### src/rtl/alu_pkg.sv
// Shared definitions for the shared-ALU arbiter: opcodes, flag bit positions, FSM states.
// Latency: n/a (types, constants and a pure helper function only).
// Backpressure: n/a.
package alu_pkg;

    localparam logic [5:0] ALUC_ADD  = 6'b100000;
    localparam logic [5:0] ALUC_ADDU = 6'b100001;
    localparam logic [5:0] ALUC_SUB  = 6'b100010;
    localparam logic [5:0] ALUC_SUBU = 6'b100011;
    localparam logic [5:0] ALUC_AND  = 6'b100100;
    localparam logic [5:0] ALUC_OR   = 6'b100101;
    localparam logic [5:0] ALUC_XOR  = 6'b100110;
    localparam logic [5:0] ALUC_NOR  = 6'b100111;
    localparam logic [5:0] ALUC_SLT  = 6'b101010;
    localparam logic [5:0] ALUC_SLTU = 6'b101011;
    localparam logic [5:0] ALUC_SLL  = 6'b000000;
    localparam logic [5:0] ALUC_SRL  = 6'b000010;
    localparam logic [5:0] ALUC_SRA  = 6'b000011;
    localparam logic [5:0] ALUC_SLLV = 6'b000100;
    localparam logic [5:0] ALUC_SRLV = 6'b000110;
    localparam logic [5:0] ALUC_SRAV = 6'b000111;
    localparam logic [5:0] ALUC_LUI  = 6'b001111;

    // Flag vector is {zero, carry, negative, overflow, flag}
    localparam int FLG_W     = 5;
    localparam int FLG_ZERO  = 4;
    localparam int FLG_CARRY = 3;
    localparam int FLG_NEG   = 2;
    localparam int FLG_OVF   = 1;
    localparam int FLG_FLAG  = 0;

    typedef enum logic [1:0] {
        ST_IDLE = 2'd0,
        ST_EXEC = 2'd1,
        ST_RESP = 2'd2
    } state_t;

    // True for opcodes the shared ALU implements; anything else is reported as an error
    function automatic logic aluc_supported(input logic [5:0] aluc);
        case (aluc)
            ALUC_ADD, ALUC_ADDU, ALUC_SUB, ALUC_SUBU,
            ALUC_AND, ALUC_OR, ALUC_XOR, ALUC_NOR,
            ALUC_SLT, ALUC_SLTU,
            ALUC_SLL, ALUC_SRL, ALUC_SRA,
            ALUC_SLLV, ALUC_SRLV, ALUC_SRAV,
            ALUC_LUI: aluc_supported = 1'b1;
            default:  aluc_supported = 1'b0;
        endcase
    endfunction

endpackage

### src/rtl/rr_arbiter.sv
// Round-robin picker: first valid requester at or after ptr, wrapping; one-hot grant + index.
// Latency: purely combinational.
// Backpressure: none; caller gates the grant with its own accept condition.
module rr_arbiter #(
    parameter int NREQ = 2,
    parameter int IW   = 1
) (
    input  logic [NREQ-1:0] valid,
    input  logic [IW-1:0]   ptr,
    output logic [NREQ-1:0] grant,
    output logic [IW-1:0]   idx
);

    logic [IW-1:0] sel;
    logic          found;

    // Scan from ptr upward, wrapping, and take the first valid requester
    always_comb begin
        grant = '0;
        idx   = '0;
        found = 1'b0;
        sel   = '0;
        for (int k = 0; k < NREQ; k++) begin
            sel = IW'((int'(ptr) + k) % NREQ);
            if (!found && valid[sel]) begin
                found      = 1'b1;
                grant[sel] = 1'b1;
                idx        = sel;
            end
        end
    end

endmodule

### src/rtl/alu_share_arbiter.sv
// Shares one combinational ALU between NREQ requesters with round-robin grant.
// Latency: accept cycle n -> ALU driven in n+1 -> resp_valid from cycle n+2; max 1 op / 3 cycles.
// Backpressure: result held until resp_ready of the granted requester; req_ready low meanwhile.
module alu_share_arbiter
    import alu_pkg::*;
#(
    parameter int NREQ = 2,
    parameter int W    = 32
) (
    input  logic                 clk,
    input  logic                 rst,
    input  logic [NREQ-1:0]      req_valid,
    output logic [NREQ-1:0]      req_ready,
    input  logic [NREQ*W-1:0]    req_a,
    input  logic [NREQ*W-1:0]    req_b,
    input  logic [NREQ*6-1:0]    req_aluc,
    output logic [W-1:0]         alu_a,
    output logic [W-1:0]         alu_b,
    output logic [5:0]           alu_aluc,
    input  logic [W-1:0]         alu_r,
    input  logic [FLG_W-1:0]     alu_flags,
    output logic [NREQ-1:0]      resp_valid,
    input  logic [NREQ-1:0]      resp_ready,
    output logic [W-1:0]         resp_r,
    output logic [FLG_W-1:0]     resp_flags,
    output logic                 resp_err
);

    localparam int IW = (NREQ > 1) ? $clog2(NREQ) : 1;

    state_t        state;
    logic [IW-1:0] rr_ptr;
    logic [IW-1:0] grant_idx;
    logic [IW-1:0] arb_idx;
    logic [NREQ-1:0] arb_grant;
    logic [W-1:0]  lat_a;
    logic [W-1:0]  lat_b;
    logic [5:0]    lat_aluc;
    logic          accept;

    rr_arbiter #(
        .NREQ (NREQ),
        .IW   (IW)
    ) u_rr_arbiter (
        .valid (req_valid),
        .ptr   (rr_ptr),
        .grant (arb_grant),
        .idx   (arb_idx)
    );

    // Grant is only offered while idle; reset also masks it so nothing is accepted that cycle
    assign req_ready = (state == ST_IDLE && !rst) ? arb_grant : '0;
    assign accept    = |(req_valid & req_ready);

    // ALU inputs come straight from the operand latches, so they stay quiet while idle
    assign alu_a    = lat_a;
    assign alu_b    = lat_b;
    assign alu_aluc = lat_aluc;

    // Control FSM: latch on accept, capture ALU outputs after one EXEC cycle, hold until taken
    always_ff @(posedge clk) begin
        if (rst) begin
            state      <= ST_IDLE;
            rr_ptr     <= '0;
            grant_idx  <= '0;
            lat_a      <= '0;
            lat_b      <= '0;
            lat_aluc   <= ALUC_ADD;
            resp_valid <= '0;
            resp_r     <= '0;
            resp_flags <= '0;
            resp_err   <= 1'b0;
        end else begin
            case (state)
                ST_IDLE: begin
                    if (accept) begin
                        lat_a     <= req_a[arb_idx*W +: W];
                        lat_b     <= req_b[arb_idx*W +: W];
                        lat_aluc  <= req_aluc[arb_idx*6 +: 6];
                        grant_idx <= arb_idx;
                        state     <= ST_EXEC;
                    end
                end
                ST_EXEC: begin
                    resp_valid <= NREQ'(1) << grant_idx;
                    // Unsupported opcodes still drive the ALU, but its output is discarded
                    if (aluc_supported(lat_aluc)) begin
                        resp_r     <= alu_r;
                        resp_flags <= alu_flags;
                        resp_err   <= 1'b0;
                    end else begin
                        resp_r     <= '0;
                        resp_flags <= '0;
                        resp_err   <= 1'b1;
                    end
                    state <= ST_RESP;
                end
                ST_RESP: begin
                    if (resp_ready[grant_idx]) begin
                        resp_valid <= '0;
                        rr_ptr     <= (grant_idx == IW'(NREQ - 1)) ? '0 : grant_idx + 1'b1;
                        state      <= ST_IDLE;
                    end
                end
                default: state <= ST_IDLE;
            endcase
        end
    end

endmodule

### config.mk
export PLATFORM = asap7
export DESIGN_NAME = alu_share_arbiter
export DESIGN_NICKNAME = d
export VERILOG_FILES = /design/src/rtl/alu_pkg.sv /design/src/rtl/rr_arbiter.sv /design/src/rtl/alu_share_arbiter.sv
export SDC_FILE = /design/constraint.sdc
export NUM_CORES = 1
export LEC_CHECK = 0
export ABC_AREA = 0
export CORE_MARGIN = 0.75
export CORE_UTILIZATION = 28
export CORNER = TC
export DETAILED_ROUTE_END_ITERATION = 10
export DONT_BUFFER_PORTS = 1
export PLACE_DENSITY = 0.52
export REMOVE_ABC_BUFFERS = 1
export SKIP_CTS_REPAIR_TIMING = 1
export SYNTH_ARGS = -nofsm -noshare
export SYNTH_HDL_FRONTEND = slang
export SYNTH_SLANG_ARGS = --single-unit
### constraint.sdc
# times in ps, capacitances in fF
create_clock -name clk -period 305 [get_ports clk]
set_input_delay 30.5 -clock clk [delete_from_list [all_inputs] [get_ports clk]]
set_output_delay 30.5 -clock clk [all_outputs]
set_load 1 [all_outputs]
### asap7_excerpts/config.mk
# Excerpt of asap7/config.mk
# A value set with ?= is a default, which the design's own settings replace.
export DONT_USE_CELLS          = *x1p*_ASAP7* *xp*_ASAP7*
export DONT_USE_CELLS          += SDF* ICG*
export IO_PLACER_H             ?= M4
export IO_PLACER_V             ?= M5
export MIN_ROUTING_LAYER       ?= M2
export MIN_CLK_ROUTING_LAYER   ?= M4
export MAX_ROUTING_LAYER       ?= M7
### asap7_excerpts/tech.lef
# Excerpt of asap7/lef/asap7_tech_1x_201209.lef
LAYER M2
  TYPE ROUTING ;
  DIRECTION HORIZONTAL ;
  WIDTH 0.018 ;
  PITCH 0.045 0.036 ;
END M2
LAYER M3
  TYPE ROUTING ;
  DIRECTION VERTICAL ;
  PITCH 0.036 ;
  WIDTH 0.018 ;
END M3
LAYER M4
  TYPE ROUTING ;
  DIRECTION HORIZONTAL ;
  PITCH 0.048 ;
  WIDTH 0.024 ;
END M4
LAYER M5
  TYPE ROUTING ;
  DIRECTION VERTICAL ;
  PITCH 0.048 ;
  WIDTH 0.024 ;
END M5
LAYER M6
  TYPE ROUTING ;
  DIRECTION HORIZONTAL ;
  PITCH 0.064 ;
  WIDTH 0.032 ;
END M6
LAYER M7
  TYPE ROUTING ;
  DIRECTION VERTICAL ;
  PITCH 0.064 ;
  WIDTH 0.032 ;
  TYPE ROUTING ;
  DIRECTION VERTICAL ;
END M7
# Excerpt of asap7/lef/asap7sc7p5t_28_R_1x_220121a.lef
SITE asap7sc7p5t
  CLASS CORE ;
  SIZE 0.054 BY 0.270 ;
END asap7sc7p5t
### asap7_excerpts/setRC.tcl
# Excerpt of asap7/setRC.tcl
# Resistance in kohm and capacitance in fF, per um of wire. Final timing uses extracted values instead.
set_layer_rc -layer M2 -resistance 4.62311E-02 -capacitance 1.84542E-01
set_layer_rc -layer M3 -resistance 3.63251E-02 -capacitance 1.53955E-01
set_layer_rc -layer M4 -resistance 2.03083E-02 -capacitance 1.89434E-01
set_layer_rc -layer M5 -resistance 1.93005E-02 -capacitance 1.71593E-01
set_layer_rc -layer M6 -resistance 1.18619E-02 -capacitance 1.76146E-01
set_layer_rc -layer M7 -resistance 1.25311E-02 -capacitance 1.47030E-01
set_wire_rc -signal -resistance 3.23151E-02 -capacitance 1.73323E-01
set_wire_rc -clock -resistance 5.13971E-02 -capacitance 1.44549E-01
### asap7_excerpts/cells.lib
/* Excerpt of the cell library that the flow read, with its values unchanged. It holds, for a
   selection of cell families, the type with the most total area after synthesis (run 1). Some cells
   of the worst setup path after layout (run 1) are included. Delay tables are given for some arcs
   of that path, cut to the rows and columns near its slews and loads. Units and nominal conditions,
   the same in each file, are given once. Everything else is left out. */
/* asap7/lib/NLDM/asap7sc7p5t_INVBUF_RVT_TT_nldm_220122.lib.gz */
library (asap7sc7p5t_INVBUF_RVT_TT_nldm_211120) {
  delay_model : table_lookup;
  capacitive_load_unit (1,ff);
  leakage_power_unit : "1pW";
  time_unit : "1ps";
  voltage_unit : "1V";
  nom_temperature : 25;
  nom_voltage : 0.7;
  operating_conditions (PVT_0P7V_25C) {
    process : 1;
    temperature : 25;
    voltage : 0.7;
  }
  lu_table_template (delay_template_7x7_x1) {
    variable_1 : input_net_transition;
    variable_2 : total_output_net_capacitance;
  }
  cell (BUFx3_ASAP7_75t_R) {
    area : 0.08748;
    pin (Y) {
      direction : output;
      function : "A";
      timing () {
        related_pin : "A";
        timing_sense : positive_unate;
        timing_type : combinational;
        cell_rise (delay_template_7x7_x1) {
          index_1 ("10, 20, 40");
          index_2 ("2.88, 5.76, 11.52");
          values ( \
            "19.5031, 23.7218, 31.6066", \
            "22.7706, 26.961, 34.7612", \
            "28.069, 32.3295, 40.228" \
          );
        }
      }
    }
    pin (A) {
      direction : input;
      capacitance : 0.62959;
    }
  }
}
/* asap7/lib/NLDM/asap7sc7p5t_OA_RVT_TT_nldm_211120.lib.gz */
library (asap7sc7p5t_OA_RVT_TT_nldm_211120) {
  cell (OA211x2_ASAP7_75t_R) {
    area : 0.11664;
    leakage_power () {
      value : 158.446;
    }
    pin (Y) {
      direction : output;
      function : "(A1 * B * C) + (A2 * B * C)";
    }
    pin (A1) {
      direction : input;
      capacitance : 0.488092;
    }
    pin (A2) {
      direction : input;
      capacitance : 0.516908;
    }
    pin (B) {
      direction : input;
      capacitance : 0.393812;
    }
    pin (C) {
      direction : input;
      capacitance : 0.404454;
    }
  }
}
/* asap7/lib/NLDM/asap7sc7p5t_SEQ_RVT_TT_nldm_220123.lib */
library (asap7sc7p5t_SEQ_RVT_TT_nldm_220123) {
  lu_table_template (delay_template_7x7) {
    variable_1 : input_net_transition;
    variable_2 : total_output_net_capacitance;
  }
  cell (DFFHQNx1_ASAP7_75t_R) {
    area : 0.2916;
    leakage_power () {
      value : 229.737;
    }
    pin (QN) {
      direction : output;
      function : "IQN";
      timing () {
        related_pin : "CLK";
        timing_sense : non_unate;
        timing_type : rising_edge;
        cell_fall (delay_template_7x7) {
          index_1 ("10, 20");
          index_2 ("2.88, 5.76");
          values ( \
            "60.6831, 73.1098", \
            "63.9543, 76.3841" \
          );
        }
      }
    }
    pin (CLK) {
      direction : input;
      capacitance : 0.474736;
    }
    pin (D) {
      direction : input;
      capacitance : 0.558822;
    }
    ff (IQN,IQNN) {
      clocked_on : "CLK";
      next_state : "!D";
    }
  }
}
/* asap7/lib/NLDM/asap7sc7p5t_SIMPLE_RVT_TT_nldm_211120.lib.gz */
library (asap7sc7p5t_SIMPLE_RVT_TT_nldm_211120) {
  lu_table_template (delay_template_7x7_x1) {
    variable_1 : input_net_transition;
    variable_2 : total_output_net_capacitance;
  }
  cell (AND2x2_ASAP7_75t_R) {
    area : 0.08748;
    pin (Y) {
      direction : output;
      function : "(A * B)";
      timing () {
        related_pin : "B";
        timing_sense : positive_unate;
        timing_type : combinational;
        cell_rise (delay_template_7x7_x1) {
          index_1 ("10, 20, 40");
          index_2 ("1.44, 2.88, 5.76");
          values ( \
            "21.042, 24.6474, 30.9179", \
            "24.0901, 27.6689, 33.958", \
            "29.1856, 32.8519, 39.2134" \
          );
        }
      }
    }
    pin (A) {
      direction : input;
      capacitance : 0.483326;
    }
    pin (B) {
      direction : input;
      capacitance : 0.526322;
    }
  }
  cell (AND3x1_ASAP7_75t_R) {
    area : 0.08748;
    leakage_power () {
      value : 100.76;
    }
    pin (Y) {
      direction : output;
      function : "(A * B * C)";
    }
    pin (A) {
      direction : input;
      capacitance : 0.589755;
    }
    pin (B) {
      direction : input;
      capacitance : 0.553015;
    }
    pin (C) {
      direction : input;
      capacitance : 0.55229;
    }
  }
  cell (NAND2x1_ASAP7_75t_R) {
    area : 0.08748;
    pin (Y) {
      direction : output;
      function : "(!A) + (!B)";
      timing () {
        related_pin : "B";
        timing_sense : negative_unate;
        timing_type : combinational;
        cell_rise (delay_template_7x7_x1) {
          index_1 ("20, 40, 80");
          index_2 ("0.72, 1.44");
          values ( \
            "13.3084, 16.7799", \
            "17.7759, 22.5123", \
            "24.1527, 30.6965" \
          );
        }
      }
    }
    pin (A) {
      direction : input;
      capacitance : 0.990183;
    }
    pin (B) {
      direction : input;
      capacitance : 0.990331;
    }
  }
}
### Word level (Yosys, flattened, before mapping)

Memories as Yosys holds them, arrays and structs flattened. A register that Yosys moved wholly into a read port is not among the register bits.
Index checks and enable logic that the tools add are counted.

* register bits after elaboration: 114
* bits in read-only memories: 64
* input port bits: 183
* output and inout port bits: 112
* logic and storage cells: 70
* memories kept: 1

Memories
* (name not given): depth 64, bits a word 1, rd ports 1, clocked after Yosys merged registers in 1, write ports 0, RTL line alu_pkg.sv:40 `case (aluc)`

* add/sub/neg operators: 2
* $mul: 1
* $lt $le $gt $ge: 5
* eq/ne operators: 4
* shifts and indexed selects: 4
* muxes and demuxes: 28
* bitwise logic cells: 2
* reduce and logical (&&, ||, !) cells: 13

Operators with widths (number)
* indexed part select 64 x 7 -> 32 bit: 2
* two-way mux 32 bit: 1
* two-way mux 1 bit: 15
* two-way mux 6 bit: 2
* indexed part select 12 x 5 -> 6 bit: 1
* two-way mux 2 bit: 5
* AND reduction 2 bit: 4
* < comparator 1 x 2 -> 1 bit (second input constant): 3
* one-hot mux 2 bit (3 select lines): 1
* two-way mux 5 bit: 1
* logical AND 1 bit: 4
* inequality test 2 bit (second input constant): 2
* one-hot mux 2 bit (2 select lines): 1
* multiplier 1 x 2 -> 3 bit (second input constant): 1
* adder 1 bit (second input constant): 2
* bitwise AND 2 bit: 1
* demux 1 bit (select 1 bit): 2
* equality test 2 x 1 -> 1 bit (second input constant): 1
* equality test 2 bit (second input constant): 1
* >= comparator 1 bit (second input constant): 2
* zero test 1 bit: 2
* zero test 2 bit: 1
* bitwise OR 2 bit: 1
* nonzero test 2 bit: 1
* other kinds (2): 2

### Logic depth before layout (Yosys ltp)

Gate-level depths: netlist (run 1).

* depth in word-level cells: 13
* gate-level depth with buffers: 8
* depth with buffers taken out: 6

### Cells and area by module

A second synthesis (run 1) with hierarchy kept.

* cell total of the unflattened synthesis: 722
* area, all modules: 83.966 um2

By module, submodules not included
* alu_share_arbiter: times used 1, cells an instance 718, area an instance 83.616 um2, seq. area each 33.534 um2
* rr_arbiter: times used 1, cells an instance 4, area an instance 0.350 um2, seq. area each 0.000 um2

### Worst setup path before layout (run 1)

Ideal clock, no wire load.

* path kind: reg-to-reg
* from: register state[1]
* to: register lat_a[0] (netlist: alu_a[0])
* arrival: 266.1 ps
* setup slack: 18.8 ps
* cell stages (with the launch flop): 8
* path buffers: 3
* clock period less this slack: 286.2 ps
* path through: DFFHQNx1 > INVx1 > OR4x1 > BUFx3 > BUFx3 > BUFx4f > NAND2x1 > OA211x2

* longest elaborated chain between the ends: 6

RTL lines
* start, declared: RTL line alu_share_arbiter.sv:31 `state_t state;`
* start signal, assigned: RTL line alu_share_arbiter.sv:63 `state <= ST_IDLE;`
* start signal, assigned: RTL line alu_share_arbiter.sv:81 `state <= ST_EXEC;`
* start signal, assigned: RTL line alu_share_arbiter.sv:96 `state <= ST_RESP;`
* zero test 2 bit (*): RTL line alu_share_arbiter.sv:52, alu_share_arbiter.sv:74
* logical AND 1 bit: RTL line alu_share_arbiter.sv:52 `assign req_ready = (state == ST_IDLE && !rst) ? arb_grant : '0;`
* two-way mux 2 bit: RTL line alu_share_arbiter.sv:52
* bitwise AND 2 bit: RTL line alu_share_arbiter.sv:53 `assign accept = |(req_valid & req_ready);`
* OR reduction 2 bit: RTL line alu_share_arbiter.sv:53
* AND reduction 2 bit (no line) (*)
* end signal, assigned: RTL line alu_share_arbiter.sv:77 `lat_a <= req_a[arb_idx*W +: W];`
* end, declared: RTL line alu_share_arbiter.sv:36 `logic [W-1:0] lat_a;`

Mark *: on every way between the ends. The rest lies on a longest branch, timed or not.
A chain may end at the register's enable or synchronous reset.

### Worst setup path after layout (run 1)

* from: register rr_ptr
* to: output req_ready[1]

* longest elaborated chain between the ends: 8
* elaborated cells on any way between the ends: 22
* classes of those cells: 1 x add/sub; 4 x order compare; 12 x mux; 1 x bitwise; 4 x reduce/logical

RTL lines
* start, declared: RTL line alu_share_arbiter.sv:32 `logic [IW-1:0] rr_ptr;`
* start signal, assigned: RTL line alu_share_arbiter.sv:101 `rr_ptr <= (grant_idx == IW'(NREQ - 1)) ? '0 : grant_idx + 1'b1;`
* adder 1 bit (tied with other cells): RTL line rr_arbiter.sv:24 `sel = IW'((int'(ptr) + k) % NREQ);`
* < comparator 1 x 2 -> 1 bit (implied by the code) (tied with other cells): RTL line rr_arbiter.sv:27 `grant[sel] = 1'b1;`
* logical AND 1 bit (implied by the code) or two-way mux 1 bit (tied branches): RTL line rr_arbiter.sv:27
* two-way mux 1 bit (implied by the code) or demux 1 bit (select 1 bit) (tied branches): RTL line rr_arbiter.sv:27
* demux 1 bit (select 1 bit) or two-way mux 2 bit (tied branches): RTL line rr_arbiter.sv:27, rr_arbiter.sv:25
* bitwise OR 2 bit (no line)
* two-way mux 2 bit (*): RTL line rr_arbiter.sv:25 `if (!found && valid[sel]) begin`
* two-way mux 2 bit (*): RTL line alu_share_arbiter.sv:52
* end, declared: RTL line alu_share_arbiter.sv:13 `output logic [NREQ-1:0] req_ready,`

Mark *: on every way between the ends. The rest lies on a longest branch, timed or not. The select of a mux whose other input is x is not followed.

### Use of the excerpt's cells after synthesis (run 1)

Instances and area
* DFFHQNx1: number 115, total area 33.534 um2
* AND3x1: number 106, total area 9.273 um2
* OA211x2: number 71, total area 8.281 um2
* NAND2x1: number 71, total area 6.211 um2
* AND2x2: number 47, total area 4.112 um2
* BUFx3: number 2, total area 0.175 um2
* other types (15): number 320, total area 23.415 um2
* total: number 732, total area 85.001 um2

### Slew, load and delay along the final worst setup path (run 1)

With extracted wires. A load is pins plus wire; the timer also models wire resistance, so a delay can differ from the table's value at that load.

* path kind: reg-to-output
* launch clock arrival: 83.3 ps

Arcs
* DFFHQNx1: timing arc CLK to QN, edges rise to fall, input wire delay 0.0 ps, input slew 15.0 ps, load 3.85 fF, cell delay 66.4 ps, arrival at the output 149.7 ps
* NAND2x1: timing arc B to Y, edges fall to rise, input wire delay 0.4 ps, input slew 42.5 ps, load 1.40 fF, cell delay 22.7 ps, arrival at the output 172.8 ps
* BUFx3: timing arc A to Y, edges rise to rise, input wire delay 0.1 ps, input slew 24.4 ps, load 8.41 fF, cell delay 31.1 ps, arrival at the output 204.0 ps
* AND2x2: timing arc B to Y, edges rise to rise, input wire delay 0.5 ps, input slew 30.4 ps, load 1.57 fF, cell delay 27.0 ps, arrival at the output 231.5 ps
* AND2x2: timing arc B to Y, edges rise to rise, input wire delay 0.1 ps, input slew 12.8 ps, load 2.10 fF, cell delay 23.4 ps, arrival at the output 255.0 ps

* arrival: 255.3 ps
* data required time: 274.5 ps
* setup slack: 19.2 ps

==> impl_metrics.py, run 1 <==
metrics = {
    "setup_path": {
        "cp-start-kind": "flop",
        "crit_path_max_fanout": 11,
        "critical_path.max_stage_delay_ps": 66,
        "worst_setup_path_end_kind": "output pin",
        "critPathRequiredTime_ps": 275,
        "worst_path_max_delay_cell": "DFFHQNx1_ASAP7_75t_R",
        "path_cells": "NAND2x1, BUFx3, AND2x2, AND2x2",
        "critPathKind": "flop to output pin",
        "crit_top_cell": "AND2x2_ASAP7_75t_R",
        "crit_arrival_ps": 255,
    },
    "floorplanning": {
        "design.die.area_um2": 358.1,
        "core.rowCount": 64,
        "io_pins": 295,
        "die_w_um": 18.92,
        "die_h_um": 18.92,
        "core_um2": 300.5,
        "initial_utilization_pct": 28.29,
    },
    "global_route": {
        "grt_usage_pct": 7.199,
        "grtUsagem2_pct": 16.83,
        "gr-usage-m3_pct": 10.88,
        "gr-total-overflow": 0,
        "maximum_number_of_pins_on_one_net_before_global_route_repair": 74,
        "grt_pass1_wl_mm": 3.232,
        "m4_usage_pct": 5.461,
        "globalRoute.busiestLayer": "M2",
        "first_global_vias": 5614,
    },
    "synthesis": {
        "synth_cell_types": 21,
        "flip_flop_and_latch_count_after_synthesis": 115,
        "synth_sequential_area_ratio_pct": 39.45,
        "synth_area_per_cell_um2": 0.1161,
        "synth.yosys.warnings": 1,
        "syn_area_um2": 85.00,
        "postSynthCellCount": 732,
    },
    "place": {
        "dpl_cell_area_um2": 85.80,
        "numPortBuffers": 0,
        "preCtsSetupSlack_ps": 35.31,
        "gpl.final_weighted_congestion": 0.5585,
        "dp_hpwl_mm": 1.557,
    },
    "route": {
        "detail-route-antenna-nets": 0,
        "wirelength_mm": 2.287,
        "drt_drc_violations_left": 0,
        "detailedRoute.firstIterationViolations": 157,
        "detail_route.first_pass.iterations": 3,
        "vias": 6897,
        "wire_per_inst_um": 2.247,
        "via_per_inst": 6.775,
    },
    "clocking": {
        "max-clock-path-buffers": 2,
        "cts.root.buffer_cell": "BUFx4_ASAP7_75t_R",
        "cts.sinks": 115,
        "tritoncts": "done",
        "cts_buffers": 17,
        "clock_transition_at_the_registers_of_the_reported_paths_ps": 15,
        "clk_latency_ps": 83,
        "h_tree_level_count": 4,
    },
    "sta": {
        "rsz0062_at_grt": "false",
        "timing.hold.ws_ps": -17.17,
        "slew_headroom_pct": 52.51,
        "setup_viol_count_final": 0,
        "max_clk_rate_mhz": 3499,
        "report.final.hold_viol_count": 54,
        "report.final.slew_viol_count": 0,
        "post-route-worst-setup-slack_ps": 19.16,
        "layout_worst_path_cycle_share_pct": 93.72,
        "timing_worst_slew_pin_value_ps": 152.0,
        "worst_clock_skew_ps": 5.709,
        "finalCriticalPeriod_ps": 285.8,
    },
    "cells_and_area": {
        "antenna-diode-count": 0,
        "final_area_um2": 103.7,
        "drive_gt1_share_pct": 43.26,
        "layout.cells.most_common_list": "174 x BUFx2_ASAP7_75t_R, 120 x INVx1_ASAP7_75t_R, 115 x DFFHQNx1_ASAP7_75t_R, 106 x AND3x1_ASAP7_75t_R",
        "layout-area-overhead-vs-synth_pct": 21.96,
        "layout.nets": 1060,
        "layout.cells.most_common": "BUFx2_ASAP7_75t_R",
    },
    "status": {
        "violations": "negative hold slack",
        "outcome": "finished with violations",
    },
    "power": {
        "share_seq_of_total_power_pct": 39.3,
        "powerDensity_mw_per_mm2": 13150,
        "static-leakage-power_nw": 94.70,
        "comb_power_share_pct": 21.7,
        "clock_power_share_pct": 38.9,
        "intPower_mw": 0.9938,
        "peak_supply_drop_uv": 2838,
        "power.switching_mw": 0.3690,
        "switching_share_pct": 27.07,
    },
    "run": {
        "drv_cap": 0,
    },
    "hold_path": {
        "hold_path_class": "primary input to flop",
    },
}
power groups by stage:
stage	registers, mW	clock network (mW)	logic, mW
3_3_place_gp	0.549	0	0.251
2_1_floorplan	0.546	0	0.233
3_5_place_dp	0.549	0	0.250
6_report	0.536	0.531	0.296
5_1_grt	0.538	0.556	0.314
4_1_cts	0.536	0.539	0.251
metrics by stage:
stage / util, % / total power [mW] / setup TNS [ps] / instances
CTS: 30.32 / 1.326 / -1.698 / 846
global route: 34.50 / 1.408 / 0 / 1018
finish: 34.50 / 1.363 / 0 / 1018
global placement: 28.56 / 0.7997 / 0 / 814
detailed placement: 28.56 / 0.7994 / 0 / 814
floorplan: - / 0.7792 / -24741 / 669
critical path: cells and delay by family (launching register included):
| family | cells | cell delay (ps) |
|---|---|---|
| and+or+nand+nor | 3 | 73 |
| DFF | 1 | 66 |
| buffers and inverters | 1 | 31 |
synth_stat cells:
cell	number	area share (%)
AOI211x1_ASAP7_75t_R	3	0.62
OA21x2_ASAP7_75t_R	43	5.2
NOR3x1_ASAP7_75t_R	1	0.19
OR3x1_ASAP7_75t_R	5	0.51
OR2x2_ASAP7_75t_R	2	0.21
AND2x2_ASAP7_75t_R	47	4.8
BUFx3_ASAP7_75t_R	2	0.21
BUFx4f_ASAP7_75t_R	3	0.41
AND3x1_ASAP7_75t_R	106	11
OAI21x1_ASAP7_75t_R	1	0.14
INVx1_ASAP7_75t_R	121	6.2
AO21x1_ASAP7_75t_R	71	7.3
NAND2x1_ASAP7_75t_R	71	7.3
OA211x2_ASAP7_75t_R	71	9.7
BUFx2_ASAP7_75t_R	56	4.8
BUFx6f_ASAP7_75t_R	2	0.34
DFFHQNx1_ASAP7_75t_R	115	39
AOI21x1_ASAP7_75t_R	3	0.41
AO221x1_ASAP7_75t_R	4	0.69
OR4x1_ASAP7_75t_R	1	0.12
NOR2x1_ASAP7_75t_R	4	0.41
final timing paths:
| check | from | to | cells after the start | slack [ps] |
|---|---|---|---|---|
| hold reg to reg | resp_valid[1] | resp_valid[1] | 2 | 76 |
| hold / removal | req_a[23] | alu_a[23] | 2 | -17 |
| setup reg to reg | rr_ptr | alu_a[6] | 7 | 20 |
| setup / recovery | rr_ptr | req_ready[1] | 4 | 19 |
final cells by class:
| cell class | instances | area [um2] |
|---|---|---|
| Clock buffer | 26 | 4.870 |
| Clock inverter | 6 | 0.4374 |
| Fill cell | 1391 | 196.8 |
| Inverter | 121 | 5.307 |
| Multi-Input combinational cell | 433 | 41.28 |
| Sequential cell | 115 | 33.53 |
| Tap cell | 128 | 3.732 |
| Timing Repair Buffer | 189 | 14.51 |
registers in the layout (all words and copies together) (netlist names), named ones only:
register	cells
resp_r	32
rr_ptr	1
resp_flags	5
state	2
resp_valid	2
alu_a	32
grant_idx	1
alu_b	32
resp_err	1
alu_aluc	6
metal layers:
layer	vias up	wire (um)
M1	2705	-
M6	0	0
M2	3535	949
M5	2	110
M7	-	0
M3	538	891
M4	117	335
kinds of logic after synthesis:
| group | count (synthesis) | share of synthesized area [%] |
|---|---|---|
| simple gates | 237 | 24.49 |
| compound gates | 196 | 24.07 |
| buf+inv | 184 | 11.99 |
| flops | 115 | 39.45 |
No activity file was read; power rests on OpenSTA's default activity.
==> run 2, diff against run 1 <==
- SYNTH_HIERARCHICAL: not set -> 1
- SYNTH_MINIMUM_KEEP_SIZE: not set -> 0
==> impl_metrics.py, run 2 <==
metrics = {
    "sta": {
        "report.final.hold_viol_count": 56,
        "post-route-worst-setup-slack_ps": 2.758,
        "slew_headroom_pct": 50.89,
        "worst_clock_skew_ps": 4.613,
        "report.final.slew_viol_count": 0,
        "timing.hold.ws_ps": -56.47,
        "layout_worst_path_cycle_share_pct": 99.10,
        "setup_viol_count_final": 0,
        "rsz0062_at_grt": "true",
        "max_clk_rate_mhz": 3309,
        "timing_worst_slew_pin_value_ps": 157.2,
        "finalCriticalPeriod_ps": 302.2,
    },
    "global_route": {
        "first_global_vias": 5678,
        "grt_pass1_wl_mm": 3.092,
        "gr-total-overflow": 0,
        "maximum_number_of_pins_on_one_net_before_global_route_repair": 58,
        "grt_usage_pct": 6.857,
    },
    "route": {
        "drt_drc_violations_left": 0,
        "detailedRoute.firstIterationViolations": 154,
        "detail_route.first_pass.iterations": 3,
        "wirelength_mm": 2.148,
        "detail-route-antenna-nets": 0,
        "vias": 6663,
        "via_per_inst": 6.444,
        "wire_per_inst_um": 2.077,
    },
    "power": {
        "powerDensity_mw_per_mm2": 13050,
        "switching_share_pct": 24.11,
        "comb_power_share_pct": 19.0,
        "share_seq_of_total_power_pct": 37.2,
        "overall_power_mw": 1.390,
        "clock_power_share_pct": 43.8,
        "static-leakage-power_nw": 106.7,
        "peak_supply_drop_uv": 3172,
        "intPower_mw": 1.054,
        "power.switching_mw": 0.3351,
    },
    "clocking": {
        "cts.sinks": 115,
        "cts_buffers": 17,
        "clk_latency_ps": 82,
        "tritoncts": "done",
        "clock_transition_at_the_registers_of_the_reported_paths_ps": 14,
        "h_tree_level_count": 4,
        "cts.root.buffer_cell": "BUFx4_ASAP7_75t_R",
        "max-clock-path-buffers": 2,
    },
    "cells_and_area": {
        "layout-area-overhead-vs-synth_pct": 26.85,
        "layout.cells.most_common": "BUFx2_ASAP7_75t_R",
        "layout.cells.most_common_list": "175 x BUFx2_ASAP7_75t_R, 117 x INVx1_ASAP7_75t_R, 115 x DFFHQNx1_ASAP7_75t_R, 112 x AND2x2_ASAP7_75t_R",
        "post-route-util_pct": 36.24,
        "antenna-diode-count": 0,
        "final.fill_count": 1373,
        "drive_gt1_share_pct": 52.31,
        "layout.nets": 1080,
    },
    "floorplanning": {
        "core.rowCount": 63,
        "initial_utilization_pct": 28.57,
        "die_h_um": 18.82,
        "design.die.area_um2": 354.1,
        "die_w_um": 18.82,
        "io_pins": 295,
        "core_um2": 293.9,
    },
    "setup_path": {
        "worst_path_max_delay_cell": "DFFHQNx1_ASAP7_75t_R",
        "critPathKind": "flop to flop",
        "path_cells": "INVx2, OA21x2, AOI22x1, OR4x1, BUFx6f, OR2x2, OA211x2, OA21x2, OA21x2",
        "worst_setup_path_end_kind": "flop",
        "worstReg2RegStart": "rr_ptr",
        "ff2ff_setup_slack_ps": 3,
        "cp-start-kind": "flop",
        "critPathRequiredTime_ps": 384,
        "crit_top_cell": "OA21x2_ASAP7_75t_R",
        "crit_arrival_ps": 382,
        "crit_path_max_fanout": 6,
        "setup.worst_path.start": "rr_ptr",
        "timing.reg2reg.worst_path_depth": 9,
        "critical_path.max_stage_delay_ps": 56,
    },
    "synthesis": {
        "synth_cell_types": 21,
        "synth_simple_gate_area_share_pct": 24.93,
        "largest_family_of_logic_cells_by_synthesized_area": "simple AND/OR/NAND/NOR gates",
        "post_synth_xor_area_fraction_pct": 0,
        "share_of_synthesized_cell_area_in_full_adder_half_adder_and_majority_cells_pct": 0,
        "postSynthCellCount": 722,
        "synth-compound-area-share_pct": 23.62,
        "flip_flop_and_latch_count_after_synthesis": 115,
        "yosysTopAreaCell": "DFFHQNx1_ASAP7_75t_R",
        "synthFlopType": "DFFHQNx1_ASAP7_75t_R",
        "commonest_cells_in_the_netlist": "120 x INVx1_ASAP7_75t_R, 115 x DFFHQNx1_ASAP7_75t_R, 113 x AND2x2_ASAP7_75t_R",
        "synth_sequential_area_ratio_pct": 39.94,
        "synth.yosys.warnings": 33,
        "syn_area_um2": 83.97,
        "synth_area_per_cell_um2": 0.1163,
        "synth_most_common_cell": "INVx1_ASAP7_75t_R",
        "synth_top_area_share_pct": 39.94,
        "postSynth.asyncResetShare_pct": 0,
        "synth.area.top_cells": "DFFHQNx1_ASAP7_75t_R 40%, AND2x2_ASAP7_75t_R 12%, OA211x2_ASAP7_75t_R 9.9%, AO21x1_ASAP7_75t_R 7.4%, NAND2x1_ASAP7_75t_R 7.4%",
    },
    "hold_path": {
        "whs_path_depth": 1,
        "hold_path_class": "primary input to flop",
    },
    "place": {
        "numPortBuffers": 0,
        "preCtsSetupSlack_ps": -5.602,
        "gpl.final_weighted_congestion": 0.5590,
        "dp_hpwl_mm": 1.555,
    },
    "status": {
        "violations": "negative hold slack",
        "outcome": "finished with violations",
    },
    "run": {
        "drv_cap": 0,
    },
}
-- run 2: how the worst min path moves through the flow --
stage               start          end  slack [ps]
floorplan             rst     state[1]          25
global placement      rst     state[1]          27
detailed placement    rst     state[1]          27
CTS                   rst     state[1]         -63
global route          rst  alu_aluc[2]         -62
finish                rst  alu_aluc[2]         -56
-- run 2: cell families after synthesis --
logic type / after synthesis
compound gates: 192
buf+inv: 177
flops: 115
simple gates: 238
-- run 2: cell type report --
cell class	instances	area (um2)	area share, %
Sequential cell	115	33.53	31.49
Timing Repair Buffer	211	16.85	15.82
Tap cell	126	3.674	3.450
Clock inverter	2	0.1750	0.1643
Clock buffer	28	6.007	5.640
Multi-Input combinational cell	430	40.82	38.33
Inverter	122	5.438	5.106
-- run 2: power groups by stage --
stage,Clock [mW],Combinational [mW],Sequential (mW)
final,0.609,0.263,0.517
after global routing,0.633,0.279,0.518
after CTS,0.616,0.223,0.517
after detailed placement,0,0.222,0.530
after global placement,0,0.223,0.531
after floorplan,0,0.195,0.529
-- run 2: worst max-delay path: cells and delay by family, from the launching register on --
kind,cells,cell delay [ps]
flip-flops,1,56
AO/OA/AOI/OAI,5,123
AND/OR/NAND/NOR,2,75
buffers and inverters,2,44
-- run 2: layer usage --
layer  part of all wire, %  vias to the layer above  GRT usage (%)  wire (um)
M1                       -                     2666              -          -
M2                      42                     3379          15.87        894
M3                      39                      500          10.86        848
M4                      15                      118          5.196        315
M5                     4.1                        0          2.274         89
M6                       0                        0              0          0
M7                       0                        -              0          0
-- run 2: metrics by stage --
| step | cells | cell area, um2 | TNS [ps] | hold slack (ps) |
|---|---|---|---|---|
| after global placement | 828 | 87.31 | -1.219 | 26.63 |
| after floorplan | 667 | 79.67 | -32072 | 25.21 |
| after global routing | 1034 | 106.5 | -47.76 | -62.32 |
| after CTS | 858 | 93.49 | -9.499 | -63.08 |
| after detailed placement | 828 | 87.31 | -12.67 | 26.96 |
| final | 1034 | 106.5 | 0 | -56.47 |
==> run 3, diff against run 2 <==
- CORE_UTILIZATION: 28 -> 30
- PLACE_DENSITY: 0.52 -> 0.54
==> impl_metrics.py, run 3 (same netlist as run 2, synthesis figures left out) <==
metrics = {
    "global_route": {
        "maximum_number_of_pins_on_one_net_before_global_route_repair": 79,
        "grt_usage_pct": 7.179,
        "first_global_vias": 5563,
        "gr-total-overflow": 0,
        "grt_pass1_wl_mm": 2.985,
    },
    "setup_path": {
        "crit_path_max_fanout": 39,
        "worst_setup_path_end_kind": "flop",
        "critPathRequiredTime_ps": 372,
        "crit_arrival_ps": 388,
        "critPathKind": "flop to flop",
        "ff2ff_setup_slack_ps": -16,
        "cp-start-kind": "flop",
    },
    "route": {
        "wirelength_mm": 2.175,
        "drt_drc_violations_left": 0,
        "wire_per_inst_um": 2.114,
        "vias": 6725,
        "via_per_inst": 6.535,
        "detail_route.first_pass.iterations": 4,
        "detail-route-antenna-nets": 0,
        "detailedRoute.firstIterationViolations": 199,
    },
    "clocking": {
        "clock_transition_at_the_registers_of_the_reported_paths_ps": 13,
        "clk_latency_ps": 82,
        "max-clock-path-buffers": 2,
        "tritoncts": "done",
        "h_tree_level_count": 4,
        "cts.root.buffer_cell": "BUFx4_ASAP7_75t_R",
        "cts.sinks": 115,
        "cts_buffers": 17,
    },
    "cells_and_area": {
        "drive_gt1_share_pct": 54.69,
        "final_area_um2": 106.9,
        "post-route-util_pct": 38.88,
        "layout.nets": 1080,
        "layout.cells.most_common": "BUFx2_ASAP7_75t_R",
        "antenna-diode-count": 0,
        "layout-area-overhead-vs-synth_pct": 27.26,
        "final-instance-count-excl-fill": 1029,
        "layout.cells.most_common_list": "174 x BUFx2_ASAP7_75t_R, 118 x INVx1_ASAP7_75t_R, 115 x DFFHQNx1_ASAP7_75t_R, 113 x AND2x2_ASAP7_75t_R",
    },
    "status": {
        "outcome": "finished with violations",
        "violations": "negative hold slack, negative setup slack",
    },
    "sta": {
        "report.final.slew_viol_count": 0,
        "layout_worst_path_cycle_share_pct": 105.3,
        "post-route-worst-setup-slack_ps": -16.03,
        "timing_worst_slew_pin_value_ps": 145.7,
        "rsz0062_at_grt": "true",
        "finalCriticalPeriod_ps": 321.0,
        "report.final.hold_viol_count": 45,
        "slew_headroom_pct": 54.47,
        "timing.hold.ws_ps": -55.34,
        "setup_viol_count_final": 20,
        "setup-tns-final_ps": -159.6,
        "max_clk_rate_mhz": 3115,
        "worst_clock_skew_ps": 5.113,
    },
    "power": {
        "peak_supply_drop_uv": 4177,
        "static-leakage-power_nw": 106.7,
        "overall_power_mw": 1.288,
        "powerDensity_mw_per_mm2": 12060,
    },
    "run": {
        "drv_cap": 0,
    },
    "place": {
        "dpl_cell_area_um2": 86.34,
        "preCtsSetupSlack_ps": -12.75,
        "placed_cells_incl_taps": 815,
        "numPortBuffers": 0,
        "gpl.final_weighted_congestion": 0.5485,
        "dp_hpwl_mm": 1.506,
    },
    "floorplanning": {
        "initial_utilization_pct": 30.55,
        "die_w_um": 18.23,
        "die_h_um": 18.23,
        "design.die.area_um2": 332.3,
        "core.rowCount": 61,
        "core_um2": 274.8,
        "io_pins": 295,
    },
    "hold_path": {
        "hold_path_class": "primary input to flop",
    },
}
run 3: final timing paths:
| path | start | endpoint | depth (start not counted) |
|---|---|---|---|
| setup reg to reg | rr_ptr | alu_a[27] | 9 |
| setup / recovery | rr_ptr | alu_a[27] | 9 |
| hold reg to reg | alu_aluc[1] | alu_aluc[1] | 2 |
| hold / removal | rst | alu_aluc[2] | 1 |
run 3: layer usage:
layer / vias up / wire, um / GRT usage, %
M3: 524 / 871 / 11.31
M6: 0 / 0 / 0
M4: 118 / 335 / 4.949
M2: 3418 / 880 / 17.47
M7: - / 0 / 0
M5: 0 / 87 / 2.138
M1: 2665 / - / -
run 3: power by group:
part | total, mW | internal [mW] | switching, mW
registers | 0.520 | 0.499 | 0.0215
clock network | 0.492 | 0.308 | 0.184
logic | 0.277 | 0.152 | 0.124
run 3: area by class of cell:
class	count	area, um2
Fill cell	1315	168.0
Inverter	122	5.395
Timing Repair Buffer	211	17.41
Tap cell	122	3.558
Clock inverter	2	0.1458
Multi-Input combinational cell	430	42.11
Sequential cell	115	33.53
Clock buffer	27	4.709
run 3: critical path, cell delays in order, from the launching register on:
cell	delay (ps)
DFFHQNx1_ASAP7_75t_R	54
INVx1_ASAP7_75t_R	14
BUFx3_ASAP7_75t_R	21
AOI21x1_ASAP7_75t_R	16
AOI22x1_ASAP7_75t_R	11
OR4x1_ASAP7_75t_R	45
BUFx6f_ASAP7_75t_R	26
BUFx24_ASAP7_75t_R	30
NAND2x2_ASAP7_75t_R	28
OA211x2_ASAP7_75t_R	29
